$ cat config.mk
export PLATFORM = ihp-sg13g2
export DESIGN_NAME = prom_access_arb_flat
export DESIGN_NICKNAME = d
export VERILOG_FILES = /design/src/rtl/prom_access_arb_pkg.sv /design/src/rtl/prom_access_arb_if.sv /design/src/rtl/prom_access_arb_arbpick2.sv /design/src/rtl/prom_access_arb.sv /design/src/flat_wrapper.sv
export SDC_FILE = /design/constraint.sdc
export NUM_CORES = 1
export LEC_CHECK = 0
export BUFFER_PORTS_ARGS = -buffer_cell sg13g2_buf_4
export CAP_MARGIN = 15
export CORE_AREA = 20 20 85 88
export DETAILED_ROUTE_END_ITERATION = 10
export DIE_AREA = 0 0 105 108
export PLACE_DENSITY = 0.81
export SYNTH_ARGS = -nofsm -noshare
export SYNTH_HDL_FRONTEND = slang
export SYNTH_SLANG_ARGS = --single-unit
$ cat constraint.sdc
create_clock -name clk -period 0.95 [get_ports clk]
set_input_delay 0.095 -clock clk [delete_from_list [all_inputs] [get_ports clk]]
set_output_delay 0.095 -clock clk [all_outputs]
set_load 0.05 [all_outputs]
$ cat src/rtl/prom_access_arb_pkg.sv
// prom_access_arb_pkg: shared state encodings, WAIT legal range and port indices for the PROM arbiter.
package prom_access_arb_pkg;

    typedef enum logic [1:0] {
        S_IDLE   = 2'd0,
        S_ACCESS = 2'd1,
        S_DONE   = 2'd2
    } state_t;

    localparam int WAIT_MIN = 1;
    localparam int WAIT_MAX = 15;

    localparam logic P0 = 1'b0;
    localparam logic P1 = 1'b1;

endpackage

$ cat src/rtl/prom_access_arb_if.sv
// prom_access_arb_if: requester-side bus of the PROM arbiter (two read ports plus shared read data).
interface prom_access_arb_if #(
    parameter int AW = 5,
    parameter int DW = 8
);
    logic          req0;
    logic [AW-1:0] addr0;
    logic          gnt0;
    logic          vld0;
    logic          req1;
    logic [AW-1:0] addr1;
    logic          gnt1;
    logic          vld1;
    logic [DW-1:0] rdata;
    logic          busy;

    modport master (
        output req0, addr0, req1, addr1,
        input  gnt0, vld0, gnt1, vld1, rdata, busy
    );

    modport slave (
        input  req0, addr0, req1, addr1,
        output gnt0, vld0, gnt1, vld1, rdata, busy
    );
endinterface

$ cat src/rtl/prom_access_arb_arbpick2.sv
// prom_access_arb_arbpick2: combinational two-way picker, fixed priority (port 0) or round-robin against 'last'.
module prom_access_arb_arbpick2
    import prom_access_arb_pkg::*;
(
    input  logic req0,
    input  logic req1,
    input  logic last,
    input  logic rr,
    output logic win,
    output logic any
);
    // a lone request always wins; a tie goes to port 0, or to the port not granted last in round-robin
    always_comb begin
        any = req0 | req1;
        win = (req0 & req1) ? (rr ? ~last : P0) : req1;
    end
endmodule

$ cat src/rtl/prom_access_arb.sv
// prom_access_arb: two-port read arbiter/sequencer for an async-read PROM; PROM_RR_EN selects round-robin arbitration.
module prom_access_arb
    import prom_access_arb_pkg::*;
#(
    parameter int AW   = 5,
    parameter int DW   = 8,
    parameter int WAIT = 2
) (
    input  logic          clk,
    input  logic          rst_,
    prom_access_arb_if.slave bus,
    output logic [AW-1:0] rom_a,
    output logic          rom_cs_,
    input  logic [DW-1:0] rom_q
);
    localparam logic [3:0] WAIT_M1 = 4'(WAIT - 1);

    if (WAIT < WAIT_MIN || WAIT > WAIT_MAX) begin : g_wait_bad
        $error("prom_access_arb: WAIT=%0d outside %0d..%0d", WAIT, WAIT_MIN, WAIT_MAX);
    end

    state_t        state, state_nxt;
    logic [3:0]    cnt, cnt_nxt;
    logic          owner, owner_nxt;
    logic [AW-1:0] rom_a_nxt;
    logic          rom_cs_nxt;
    logic [DW-1:0] rdata_nxt;
    logic          gnt0_nxt, gnt1_nxt, vld0_nxt, vld1_nxt;
    logic          win, any, last, rr;

`ifdef PROM_RR_EN
    assign rr = 1'b1;
    // remember the most recently granted port; port 1 after reset so port 0 goes first
    always_ff @(posedge clk or negedge rst_) begin
        if (!rst_)
            last <= P1;
        else if (state == S_IDLE && any)
            last <= win;
    end
`else
    assign rr   = 1'b0;
    assign last = P1;
`endif

    prom_access_arb_arbpick2 u_pick (
        .req0 (bus.req0),
        .req1 (bus.req1),
        .last (last),
        .rr   (rr),
        .win  (win),
        .any  (any)
    );

    // next state plus next value of every registered output
    always_comb begin
        state_nxt  = state;
        cnt_nxt    = cnt;
        owner_nxt  = owner;
        rom_a_nxt  = rom_a;
        rom_cs_nxt = 1'b1;
        rdata_nxt  = bus.rdata;
        gnt0_nxt   = 1'b0;
        gnt1_nxt   = 1'b0;
        vld0_nxt   = 1'b0;
        vld1_nxt   = 1'b0;
        case (state)
            S_IDLE: if (any) begin
                state_nxt  = S_ACCESS;
                cnt_nxt    = WAIT_M1;
                owner_nxt  = win;
                rom_a_nxt  = win ? bus.addr1 : bus.addr0;
                rom_cs_nxt = 1'b0;
                gnt0_nxt   = ~win;
                gnt1_nxt   = win;
            end
            S_ACCESS: if (cnt != 4'd0) begin
                cnt_nxt    = cnt - 4'd1;
                rom_cs_nxt = 1'b0;
            end else begin
                state_nxt  = S_DONE;
                rdata_nxt  = rom_q;
                vld0_nxt   = ~owner;
                vld1_nxt   = owner;
            end
            S_DONE:  state_nxt = S_IDLE;
            default: state_nxt = S_IDLE;
        endcase
    end

    // all state and outputs registered; reset forces chip select high immediately
    always_ff @(posedge clk or negedge rst_) begin
        if (!rst_) begin
            state     <= S_IDLE;
            cnt       <= 4'd0;
            owner     <= P0;
            rom_a     <= '0;
            rom_cs_   <= 1'b1;
            bus.rdata <= '0;
            bus.gnt0  <= 1'b0;
            bus.gnt1  <= 1'b0;
            bus.vld0  <= 1'b0;
            bus.vld1  <= 1'b0;
            bus.busy  <= 1'b0;
        end else begin
            state     <= state_nxt;
            cnt       <= cnt_nxt;
            owner     <= owner_nxt;
            rom_a     <= rom_a_nxt;
            rom_cs_   <= rom_cs_nxt;
            bus.rdata <= rdata_nxt;
            bus.gnt0  <= gnt0_nxt;
            bus.gnt1  <= gnt1_nxt;
            bus.vld0  <= vld0_nxt;
            bus.vld1  <= vld1_nxt;
            bus.busy  <= state_nxt != S_IDLE;
        end
    end
endmodule

$ cat src/flat_wrapper.sv
// flat-port wrapper written by rule: the top's interface ports become plain ports
module prom_access_arb_flat import prom_access_arb_pkg::*;
#(
    parameter int AW   = 5,
    parameter int DW   = 8,
    parameter int WAIT = 2
)
  (clk, rst_, rom_a, rom_cs_, rom_q, bus_req0, bus_addr0, bus_req1, bus_addr1, bus_gnt0, bus_vld0, bus_gnt1, bus_vld1, bus_rdata, bus_busy);
  prom_access_arb_if #(.AW(AW), .DW(DW)) bus_i ();
  input  logic clk;
  input  logic rst_;
  output logic [AW-1:0] rom_a;
  output logic rom_cs_;
  input  logic [DW-1:0] rom_q;
  input wire logic [$bits(bus_i.req0)-1:0] bus_req0;
  input wire logic [$bits(bus_i.addr0)-1:0] bus_addr0;
  input wire logic [$bits(bus_i.req1)-1:0] bus_req1;
  input wire logic [$bits(bus_i.addr1)-1:0] bus_addr1;
  output wire logic [$bits(bus_i.gnt0)-1:0] bus_gnt0;
  output wire logic [$bits(bus_i.vld0)-1:0] bus_vld0;
  output wire logic [$bits(bus_i.gnt1)-1:0] bus_gnt1;
  output wire logic [$bits(bus_i.vld1)-1:0] bus_vld1;
  output wire logic [$bits(bus_i.rdata)-1:0] bus_rdata;
  output wire logic [$bits(bus_i.busy)-1:0] bus_busy;
  assign bus_i.req0 = bus_req0;
  assign bus_i.addr0 = bus_addr0;
  assign bus_i.req1 = bus_req1;
  assign bus_i.addr1 = bus_addr1;
  assign bus_gnt0 = bus_i.gnt0;
  assign bus_vld0 = bus_i.vld0;
  assign bus_gnt1 = bus_i.gnt1;
  assign bus_vld1 = bus_i.vld1;
  assign bus_rdata = bus_i.rdata;
  assign bus_busy = bus_i.busy;
  prom_access_arb #(.AW(AW), .DW(DW), .WAIT(WAIT)) u_core (.clk(clk), .rst_(rst_), .bus(bus_i), .rom_a(rom_a), .rom_cs_(rom_cs_), .rom_q(rom_q));
endmodule
==> results of run 1 <==
-- Yosys cell counts, drive strengths merged (2+ instances only) --
library cell | instances | share of area (%)
nand2b | 2 | 1.5
a21oi | 6 | 2.8
nand2 | 6 | 2.2
nor3 | 2 | 0.92
nor2b | 6 | 2.8
buf | 4 | 3.2
mux2 | 9 | 8.3
and2 | 3 | 1.4
o21ai | 13 | 6.0
nor2 | 5 | 2.0
dfrbpq | 26 | 65
nor4 | 2 | 1.7
inv | 5 | 1.4
-- worst max-delay path, stage by stage, from the launching register on --
cell      delay [ns]
dfrbpq_1        0.20
buf_1           0.11
nor4_1          0.26
a22oi_1         0.13
o21ai_1         0.05
-- metrics by stage --
stage,setup slack (ns),util [%]
floorplan,0.130,-
global route,0.00133,63.4
finish,0.0686,63.4
CTS,0.00293,63.2
global placement,0.0495,61.9
detailed placement,0.0326,61.9
-- layer usage --
| metal | vias up | track usage [%] | part of all wire, % | routed length (um) |
|---|---|---|---|---|
| Metal5 | - | 0 | 0.14 | 5 |
| Metal4 | 2 | 0 | 1.1 | 42 |
| Metal3 | 18 | 8.61 | 51 | 1900 |
| Metal2 | 357 | 10.8 | 47 | 1740 |
| Metal1 | 437 | - | - | - |
-- where the power goes --
part	internal, mW	switching, mW	total, mW
clock	0.112	0.224	0.336
sequential	2.08	0.156	2.24
combinational	0.722	1.01	1.73
total	2.92	1.39	4.31
-- sequential cells by signal (all words and copies together), names as in the netlist --
register,flops
u_core.bus.busy,1
u_core.bus.gnt0,1
u_core.bus.gnt1,1
u_core.bus.rdata,8
u_core.bus.vld0,1
u_core.bus.vld1,1
u_core.cnt,4
u_core.owner,1
u_core.rom_a,5
u_core.rom_cs_,1
u_core.state,2
-- cells by family after synthesis --
family	synth area share, %
AO/OA/AOI/OAI	9.32
multiplexers	8.31
flip-flops	64.8
AND/OR/NAND/NOR	12.9
buffers and inverters	4.62
-- worst min path at each step --
stage	startpoint	end	slack, ns	cells past startpoint
floorplan	rst_	u_core.bus.busy	0.19	0
global placement	u_core.owner	u_core.bus.vld0	0.26	1
detailed placement	u_core.owner	u_core.bus.vld0	0.26	1
CTS	rst_	u_core.state[0]	0.06	1
global route	rst_	u_core.state[0]	0.04	1
finish	bus_req0	u_core.bus.gnt0	0.06	2
-- area by class of cell --
| class | count | area [um^2] | area share [%] |
|---|---|---|---|
| clock buffers | 5 | 45.4 | 1.72 |
| clock inverters | 2 | 10.9 | 0.413 |
| inverters | 5 | 27.2 | 1.03 |
| multi-input cells | 56 | 601 | 22.8 |
| flip-flops and latches | 26 | 1280 | 48.4 |
| repair buffers | 52 | 677 | 25.7 |
==> results.json, run 1 <==
{
  "outcome": "finished clean",
  "period_share_pct": 92.8,
  "cts_tree": "done",
  "grt_pass1_wl_um": 5780,
  "cts_buffers": 5,
  "drt-pass1-iter-count": 4,
  "max_slew_margin_pct": 88.0,
  "die_x_um": 105,
  "cts_resized": 0,
  "fin_area_mm2": 0.00264,
  "critical_path_class": "register to register",
  "finalHoldViolCount": 0,
  "cts_buffer_depth": 2,
  "start_kind": "register",
  "ys_ff_latch": 26,
  "placed_area_mm2": 0.00258,
  "worst_clock_skew_ns": 0.00764,
  "core_area_mm2": 0.00416,
  "antenna_found_initial": 0,
  "cts.sinks": 26,
  "hpwlAfterDp_um": 3090,
  "r2r_cells": 4,
  "path_clk_slew_ns": 0.07,
  "htreeDepth": 2,
  "drv_slew": 0,
  "fin_hold_ws_ns": 0.0604,
  "antenna_cells": 0,
  "cts_setup_buffers": 0,
  "powerDensity_mw_per_mm2": 1630,
  "ys_seq_area_share_pct": 64.8,
  "final_common_cell": "buf_4",
  "vias_per_cell": 5.58,
  "r2r_slack_ns": 0.07,
  "maxCapViolCount": 0,
  "grt_use_total_pct": 4.81,
  "hp-class": "primary input to register",
  "tns_ns": 0,
  "initial_core_util_pct": 47.2,
  "grt_max_degree": 9,
  "rsz0062_at_grt": "false",
  "arrival_ns": 0.96,
  "ys_warn_count": 1,
  "finalPower_mw": 4.31,
  "max_freq_mhz": 1130,
  "routed_wl_um": 3680,
  "r2r_start": "u_core.cnt[2]",
  "syn_avg_cell_area_um2": 21.6,
  "drt_iter0_drc": 36,
  "worst_pin_slew_ns": 0.301,
  "num-fill-cells": 206,
  "syn_nets": 113,
  "worstReg2RegEnd": "u_core.cnt[2]",
  "drc_errors": 0,
  "dieArea_mm2": 0.0113,
  "synth_area_mm2": 0.00196,
  "final_cell_mix": "buf_4 (41), dfrbpq_1 (24), o21ai_1 (13)",
  "layout-drive-gt1-share_pct": 36.3,
  "area_delta_synth_final_pct": 34.3,
  "port-buffer-count": 40,
  "drv_fanout": 0,
  "root_buffer": "buf_2",
  "dpl.cell_count": 139,
  "overflow": 0,
  "num-nets-final": 168,
  "layout.cells.non_filler": 146,
  "syn_inst": 91,
  "ys.flop_type": "dfrbpq_1",
  "max-vdd-ir-drop_mv": 15.6,
  "post-route-min-period_ns": 0.881,
  "vias": 814,
  "setup_viol": 0,
  "num_io_pins": 41,
  "tapCellCount": 0,
  "critPathCapture": "u_core.cnt[2]",
  "critPathMaxFanout": 5,
  "gp_congestion": 0.570,
  "dieHeight_um": 108,
  "final_antenna_net_count": 0,
  "ys_types": 19,
  "clk_latency_ns": 0.21,
  "crit_path_end_kind": "register",
  "cp.required_ns": 1.03,
  "std_cell_rows": 17,
  "worstSetupStartpoint": "u_core.cnt[2]",
  "avgRoutedWirePerCell_um": 25.2,
  "p_leak_nw": 116,
  "grt_pass1_vias": 844,
  "hold_buffers": 0
}
Note: power is estimated with default switching activity, not from simulation.
==> run 2: changes to the inputs <==
--- a/config.mk
+++ b/config.mk
@@ -10,6 +10,7 @@
 export CORE_AREA = 20 20 85 88
 export DETAILED_ROUTE_END_ITERATION = 10
 export DIE_AREA = 0 0 105 108
+export HOLD_SLACK_MARGIN = 0.12
 export PLACE_DENSITY = 0.81
 export SYNTH_ARGS = -nofsm -noshare
 export SYNTH_HDL_FRONTEND = slang
==> run 2 against run 1 <==
Net effect: hold slack gained 0.074 ns; register-to-register slack is essentially flat; die area is the same; global-route usage grew 0.32 points; non-clock buffer count grew 16; cell count grew 11%; first-iteration DRC count grew 110%; combinational power grew 3%; power grew 0.99%; critical endpoint unchanged; largest cell class unchanged.
==> results.json, run 2 (synthesis gave the netlist of run 1 again) <==
{
  "vias": 871,
  "clk_latency_ns": 0.20,
  "core_area_mm2": 0.00416,
  "cts_tree": "done",
  "powerDensity_mw_per_mm2": 1500,
  "num-nets-final": 184,
  "worst_pin_slew_ns": 0.305,
  "drv_slew": 0,
  "cts.sinks": 26,
  "die_x_um": 105,
  "antenna_cells": 0,
  "wl_metal3_um": 1920,
  "period_share_pct": 92.0,
  "r2r_cells": 4,
  "critical_path_class": "register to register",
  "vias_per_cell": 5.38,
  "start_kind": "register",
  "avgRoutedWirePerCell_um": 24.8,
  "dpl_worst_slack_ns": 0.0326,
  "combPwrFrac_pct": 40.9,
  "antenna_found_initial": 0,
  "num_io_pins": 41,
  "path_cells": "buf_1 -> nor4_1 -> a22oi_1 -> o21ai_1",
  "grt_use_total_pct": 5.13,
  "worstHoldPathCells": 4,
  "grt_pass1_wl_um": 6250,
  "seq_power_share_pct": 51.5,
  "cts_buffers": 5,
  "reg_top3": "u_core.bus.rdata x8, u_core.rom_a x5, u_core.cnt x4",
  "worst_clock_skew_ns": 0.00625,
  "cp.required_ns": 1.03,
  "routed_wl_um": 4030,
  "initial_core_util_pct": 47.2,
  "critPathMaxFanout": 5,
  "dieArea_mm2": 0.0113,
  "post-route-min-period_ns": 0.874,
  "setup_ws_ns": 0.0760,
  "p_sw_share_pct": 32.1,
  "cpMaxStageDelayCell": "nor4_1",
  "max_freq_mhz": 1140,
  "overflow": 0,
  "grt_max_degree": 9,
  "wl_metal2_um": 2050,
  "drt_iter0_drc": 75,
  "max_slew_margin_pct": 87.8,
  "std_cell_rows": 17,
  "dieHeight_um": 108,
  "layout-drive-gt1-share_pct": 32.7,
  "tapCellCount": 0,
  "num-fill-cells": 175,
  "hp-class": "primary input to register",
  "arrival_ns": 0.95,
  "fin_area_mm2": 0.00290,
  "final_antenna_net_count": 0,
  "port-buffer-count": 40,
  "drv_fanout": 0,
  "cp_slowest_stage_delay_ns": 0.25,
  "htreeDepth": 2,
  "regMostFlops": "u_core.bus.rdata",
  "cts_setup_buffers": 0,
  "final_cell_mix": "buf_4 (41), dfrbpq_1 (24), dlygate4sd3_1 (16)",
  "maxCapViolCount": 0,
  "path_clk_slew_ns": 0.07,
  "p_leak_nw": 108,
  "cts_buffer_depth": 2,
  "wl_metal4_um": 60,
  "area.sequential_mm2": 0.00128,
  "fin_hold_ws_ns": 0.134,
  "root_buffer": "buf_2",
  "placed_area_mm2": 0.00258,
  "internal_power_mw": 2.95,
  "tns_ns": 0,
  "pwr-share-clk_pct": 7.6,
  "setup_viol": 0,
  "drt-pass1-iter-count": 4,
  "rsz0062_at_grt": "false",
  "hpwlAfterDp_um": 3090,
  "crit_path_end_kind": "register",
  "max-vdd-ir-drop_mv": 14.3,
  "largest_register_ffs": 8,
  "area_delta_synth_final_pct": 47.6,
  "grt_pass1_vias": 906,
  "outcome": "finished clean",
  "multi_input_area_um2": 601,
  "p_sw_mw": 1.40,
  "drc_errors": 0,
  "gp_congestion": 0.570,
  "final_common_cell": "buf_4",
  "finalHoldViolCount": 0
}
[run 2: cell types whose count changed in the layout (fill, tap and decap cells not counted)]
cell and delta:
dlygate4sd3_1 +16
[run 2: metal layers]
layer	share of wire, %	global-route usage [%]	vias to the layer above
Metal3	48	8.03	12
Metal2	51	13.0	390
Metal5	0	0	-
Metal4	1.5	0	0
Metal1	-	-	469
[run 2: cell type report]
| class | count | share of cell area [%] |
|---|---|---|
| flip-flops and latches | 26 | 44.1 |
| clock buffers | 5 | 1.56 |
| clock inverters | 2 | 0.375 |
| multi-input cells | 56 | 20.7 |
| inverters | 5 | 0.939 |
| repair buffers | 68 | 32.4 |
[run 2: path summary, 6_finish.rpt]
kind                                     from         endpoint  slack, ns
worst min register to register   u_core.owner  u_core.bus.vld0       0.28
worst max register to register  u_core.cnt[2]    u_core.cnt[2]       0.08
max in group asynchronous                rst_    u_core.cnt[0]       0.23
worst min-delay path             bus_addr0[0]  u_core.rom_a[0]       0.13
min in group asynchronous                rst_  u_core.state[0]       0.44
worst max-delay path            u_core.cnt[2]    u_core.cnt[2]       0.08
[run 2: power groups by stage]
| stage | clock, mW | combinational, mW | sequential [mW] |
|---|---|---|---|
| global route | 0.375 | 1.89 | 2.27 |
| finish | 0.332 | 1.78 | 2.24 |
| floorplan | 0 | 0.613 | 2.79 |
| detailed placement | 0 | 1.74 | 2.27 |
| CTS | 0.343 | 1.79 | 2.24 |
| global placement | 0 | 1.71 | 2.26 |
[run 2: critical path: cells and delay by family, from the launching register on]
family | cells | cell delay, ns
AND/OR/NAND/NOR | 1 | 0.25
flip-flops | 1 | 0.20
AO/OA/AOI/OAI | 2 | 0.18
buffers and inverters | 1 | 0.11
[run 2: timing repair]
action	CTS	global route
hold buffers	16	0
endpoints found under the setup margin	0	9
gates resized for setup	0	3
hold endpoints to repair	16	0
[run 2: through the flow]
step / total power, mW / cells / util [%]
3_3_place_gp: 3.97 / 139 / 61.9
6_report: 4.35 / 162 / 69.6
4_1_cts: 4.37 / 162 / 69.5
3_5_place_dp: 4.01 / 139 / 61.9
5_1_grt: 4.53 / 162 / 69.6
2_1_floorplan: 3.40 / 91 / -
==> run 3: changes to the inputs <==
--- a/config.mk
+++ b/config.mk
@@ -5,13 +5,14 @@
 export SDC_FILE = /design/constraint.sdc
 export NUM_CORES = 1
 export LEC_CHECK = 0
+export ABC_AREA = 1
 export BUFFER_PORTS_ARGS = -buffer_cell sg13g2_buf_4
 export CAP_MARGIN = 15
 export CORE_AREA = 20 20 85 88
 export DETAILED_ROUTE_END_ITERATION = 10
 export DIE_AREA = 0 0 105 108
 export HOLD_SLACK_MARGIN = 0.12
-export PLACE_DENSITY = 0.81
+export PLACE_DENSITY = 0.82
 export SYNTH_ARGS = -nofsm -noshare
 export SYNTH_HDL_FRONTEND = slang
 export SYNTH_SLANG_ARGS = --single-unit
==> constraint.sdc (replaced) <==
create_clock -name clk -period 0.95 [get_ports clk]
set_input_delay 0.095 -clock clk [delete_from_list [all_inputs] [get_ports clk]]
set_output_delay 0.095 -clock clk [all_outputs]
set_load 0.005 [all_outputs]
==> run 3 against run 2 <==
Net effect: via count up 8.5%; sequential share of layout area down 1.4 points; synthesized cell count up 25%; critical endpoint is now u_core.bus.rdata[5]; non-clock buffer count unchanged.
==> results.json, run 3 <==
{
  "outcome": "finished clean",
  "antenna_cells": 0,
  "num-fill-cells": 182,
  "overflow": 0,
  "cts_buffer_depth": 2,
  "drv_fanout": 0,
  "r2r_slack_ns": 0.03,
  "gp_congestion": 0.543,
  "layout-drive-gt1-share_pct": 31.9,
  "area_delta_synth_final_pct": 50.7,
  "fin_util_pct": 72.0,
  "synth_area_leaders": "dfrbpq_1 (64%), nand2_1 (6.9%), inv_1 (4.6%)",
  "clk_latency_ns": 0.20,
  "wl_metal3_um": 1480,
  "largest_register_ffs": 8,
  "p_leak_nw": 101,
  "port-buffer-count": 40,
  "routed_wl_um": 4180,
  "cts.sinks": 26,
  "avgRoutedWirePerCell_um": 22.6,
  "drv_slew": 0,
  "drt_iter0_drc": 73,
  "drt-pass1-iter-count": 4,
  "regMostFlops": "u_core.bus.rdata",
  "max_freq_mhz": 1090,
  "dieArea_mm2": 0.0113,
  "final_cell_mix": "buf_4 (40), dfrbpq_1 (23), inv_1 (19)",
  "ys.flop_type": "dfrbpq_1",
  "worstHoldStart": "bus_addr1[4]",
  "grt_max_degree": 9,
  "r2r_cells": 6,
  "ys_ff_latch": 26,
  "worst_pin_slew_ns": 0.220,
  "antenna_found_initial": 0,
  "dieHeight_um": 108,
  "period_share_pct": 96.7,
  "syn_inst": 114,
  "syn_nets": 136,
  "finalHoldViolCount": 0,
  "vias_per_cell": 5.11,
  "max-vdd-ir-drop_mv": 8.80,
  "start_kind": "register",
  "num-nets-final": 207,
  "max_slew_margin_pct": 91.2,
  "critical_path_class": "register to register",
  "worst_clock_skew_ns": 0.00422,
  "reg_top3": "u_core.bus.rdata x8, u_core.rom_a x5, u_core.cnt x4",
  "critPathMaxFanout": 8,
  "htreeDepth": 2,
  "yosysMostFrequentCell": "dfrbpq_1",
  "root_buffer": "buf_2",
  "grt_pass1_vias": 960,
  "wl_metal2_um": 2510,
  "worstSetupStartpoint": "u_core.cnt[1]",
  "synth_top_area_share_pct": 64.0,
  "cts_buffers": 5,
  "core_area_mm2": 0.00416,
  "path_clk_slew_ns": 0.07,
  "crit_path_end_kind": "register",
  "final_antenna_net_count": 0,
  "cp.required_ns": 1.03,
  "grt_pass1_wl_um": 6450,
  "initial_core_util_pct": 47.8,
  "ys_warn_count": 1,
  "wl_metal4_um": 188,
  "r2r_start": "u_core.cnt[1]",
  "vias": 945,
  "cts_tree": "done",
  "worstReg2RegEnd": "u_core.bus.rdata[5]",
  "fin_hold_ws_ns": 0.132,
  "post-route-min-period_ns": 0.918,
  "num_io_pins": 41,
  "critPathCapture": "u_core.bus.rdata[5]",
  "yosys.area.top_type": "dfrbpq_1",
  "std_cell_rows": 17,
  "final_common_cell": "buf_4",
  "setup_viol": 0,
  "die_x_um": 105,
  "arrival_ns": 1.00,
  "powerDensity_mw_per_mm2": 1350,
  "maxCapViolCount": 0,
  "ys_seq_area_share_pct": 64.0,
  "drc_errors": 0,
  "hp-class": "primary input to register",
  "grt_use_total_pct": 5.36,
  "tapCellCount": 0,
  "synth_common_cells": "dfrbpq_1 (26), nand2_1 (19), inv_1 (17)",
  "ys_types": 18,
  "synth_area_mm2": 0.00199,
  "hpwlAfterDp_um": 3220,
  "syn_avg_cell_area_um2": 17.5
}
==> run 3: worst min path at each step <==
stage | depth (start not counted) | slack [ns] | end
5_1_grt | 3 | 0.13 | u_core.bus.gnt1
2_1_floorplan | 0 | 0.19 | u_core.bus.busy
4_1_cts | 4 | 0.12 | u_core.rom_a[4]
3_3_place_gp | 1 | 0.25 | u_core.bus.vld0
3_5_place_dp | 1 | 0.26 | u_core.bus.vld0
6_report | 4 | 0.13 | u_core.rom_a[4]
==> run 3: per-stage QoR <==
| stage | cell area [um^2] | setup TNS [ns] | setup WS (ns) | instances | power (mW) |
|---|---|---|---|---|---|
| global placement | 2610 | 0 | 0.125 | 160 | 3.51 |
| finish | 3000 | 0 | 0.0317 | 185 | 4.06 |
| CTS | 2910 | 0 | 0.0538 | 182 | 3.93 |
| detailed placement | 2610 | 0 | 0.0825 | 160 | 3.58 |
| global route | 3000 | -0.0255 | -0.00965 | 185 | 4.28 |
| floorplan | 1990 | 0 | 0.0988 | 114 | 2.89 |
==> run 3: critical path, stage by stage (launching register included) <==
cell,delay [ns]
dfrbpq_2,0.22
nor2_2,0.07
nand3_1,0.12
nor2_2,0.16
buf_8,0.13
nand2_1,0.06
o21ai_1,0.04
==> run 3: cells by family (layout without fill, tap and decap cells) <==
family / Yosys count / in the layout / synth area share, %
AO/OA/AOI/OAI: 20 / 20 / 9.30
flip-flops: 26 / 26 / 64.0
buffers and inverters: 22 / 93 / 7.47
AND/OR/NAND/NOR: 44 / 44 / 17.8
XOR/XNOR: 2 / 2 / 1.46
==> run 3: routing by layer <==
| layer | part of all wire, % | track usage [%] | up-vias |
|---|---|---|---|
| Metal5 | 0 | 0 | - |
| Metal4 | 4.5 | 0 | 0 |
| Metal3 | 35 | 6.28 | 30 |
| Metal2 | 60 | 16.3 | 398 |
| Metal1 | - | - | 517 |
==> run 3: where the power goes <==
group	total, mW	internal, mW	switching (mW)
registers	2.30	2.14	0.162
clock network	0.323	0.112	0.211
logic	1.43	0.805	0.630
total	4.06	3.06	1.00
==> run 3: what timing repair did <==
item,in CTS,in global routing
resized for setup,0,12
endpoints found under the hold margin,17,0
hold buffers,15,0
setup endpoints to repair,0,11
setup buffers,0,4
==> run 3: area by class of cell <==
| type | instances | area (um^2) | share of cell area [%] |
|---|---|---|---|
| Sequential cell | 26 | 1280 | 42.6 |
| Multi-Input combinational cell | 66 | 579 | 19.3 |
| Clock buffer | 5 | 45.4 | 1.51 |
| Timing Repair Buffer | 68 | 985 | 32.8 |
| Clock inverter | 2 | 10.9 | 0.363 |
| Inverter | 18 | 99.8 | 3.33 |
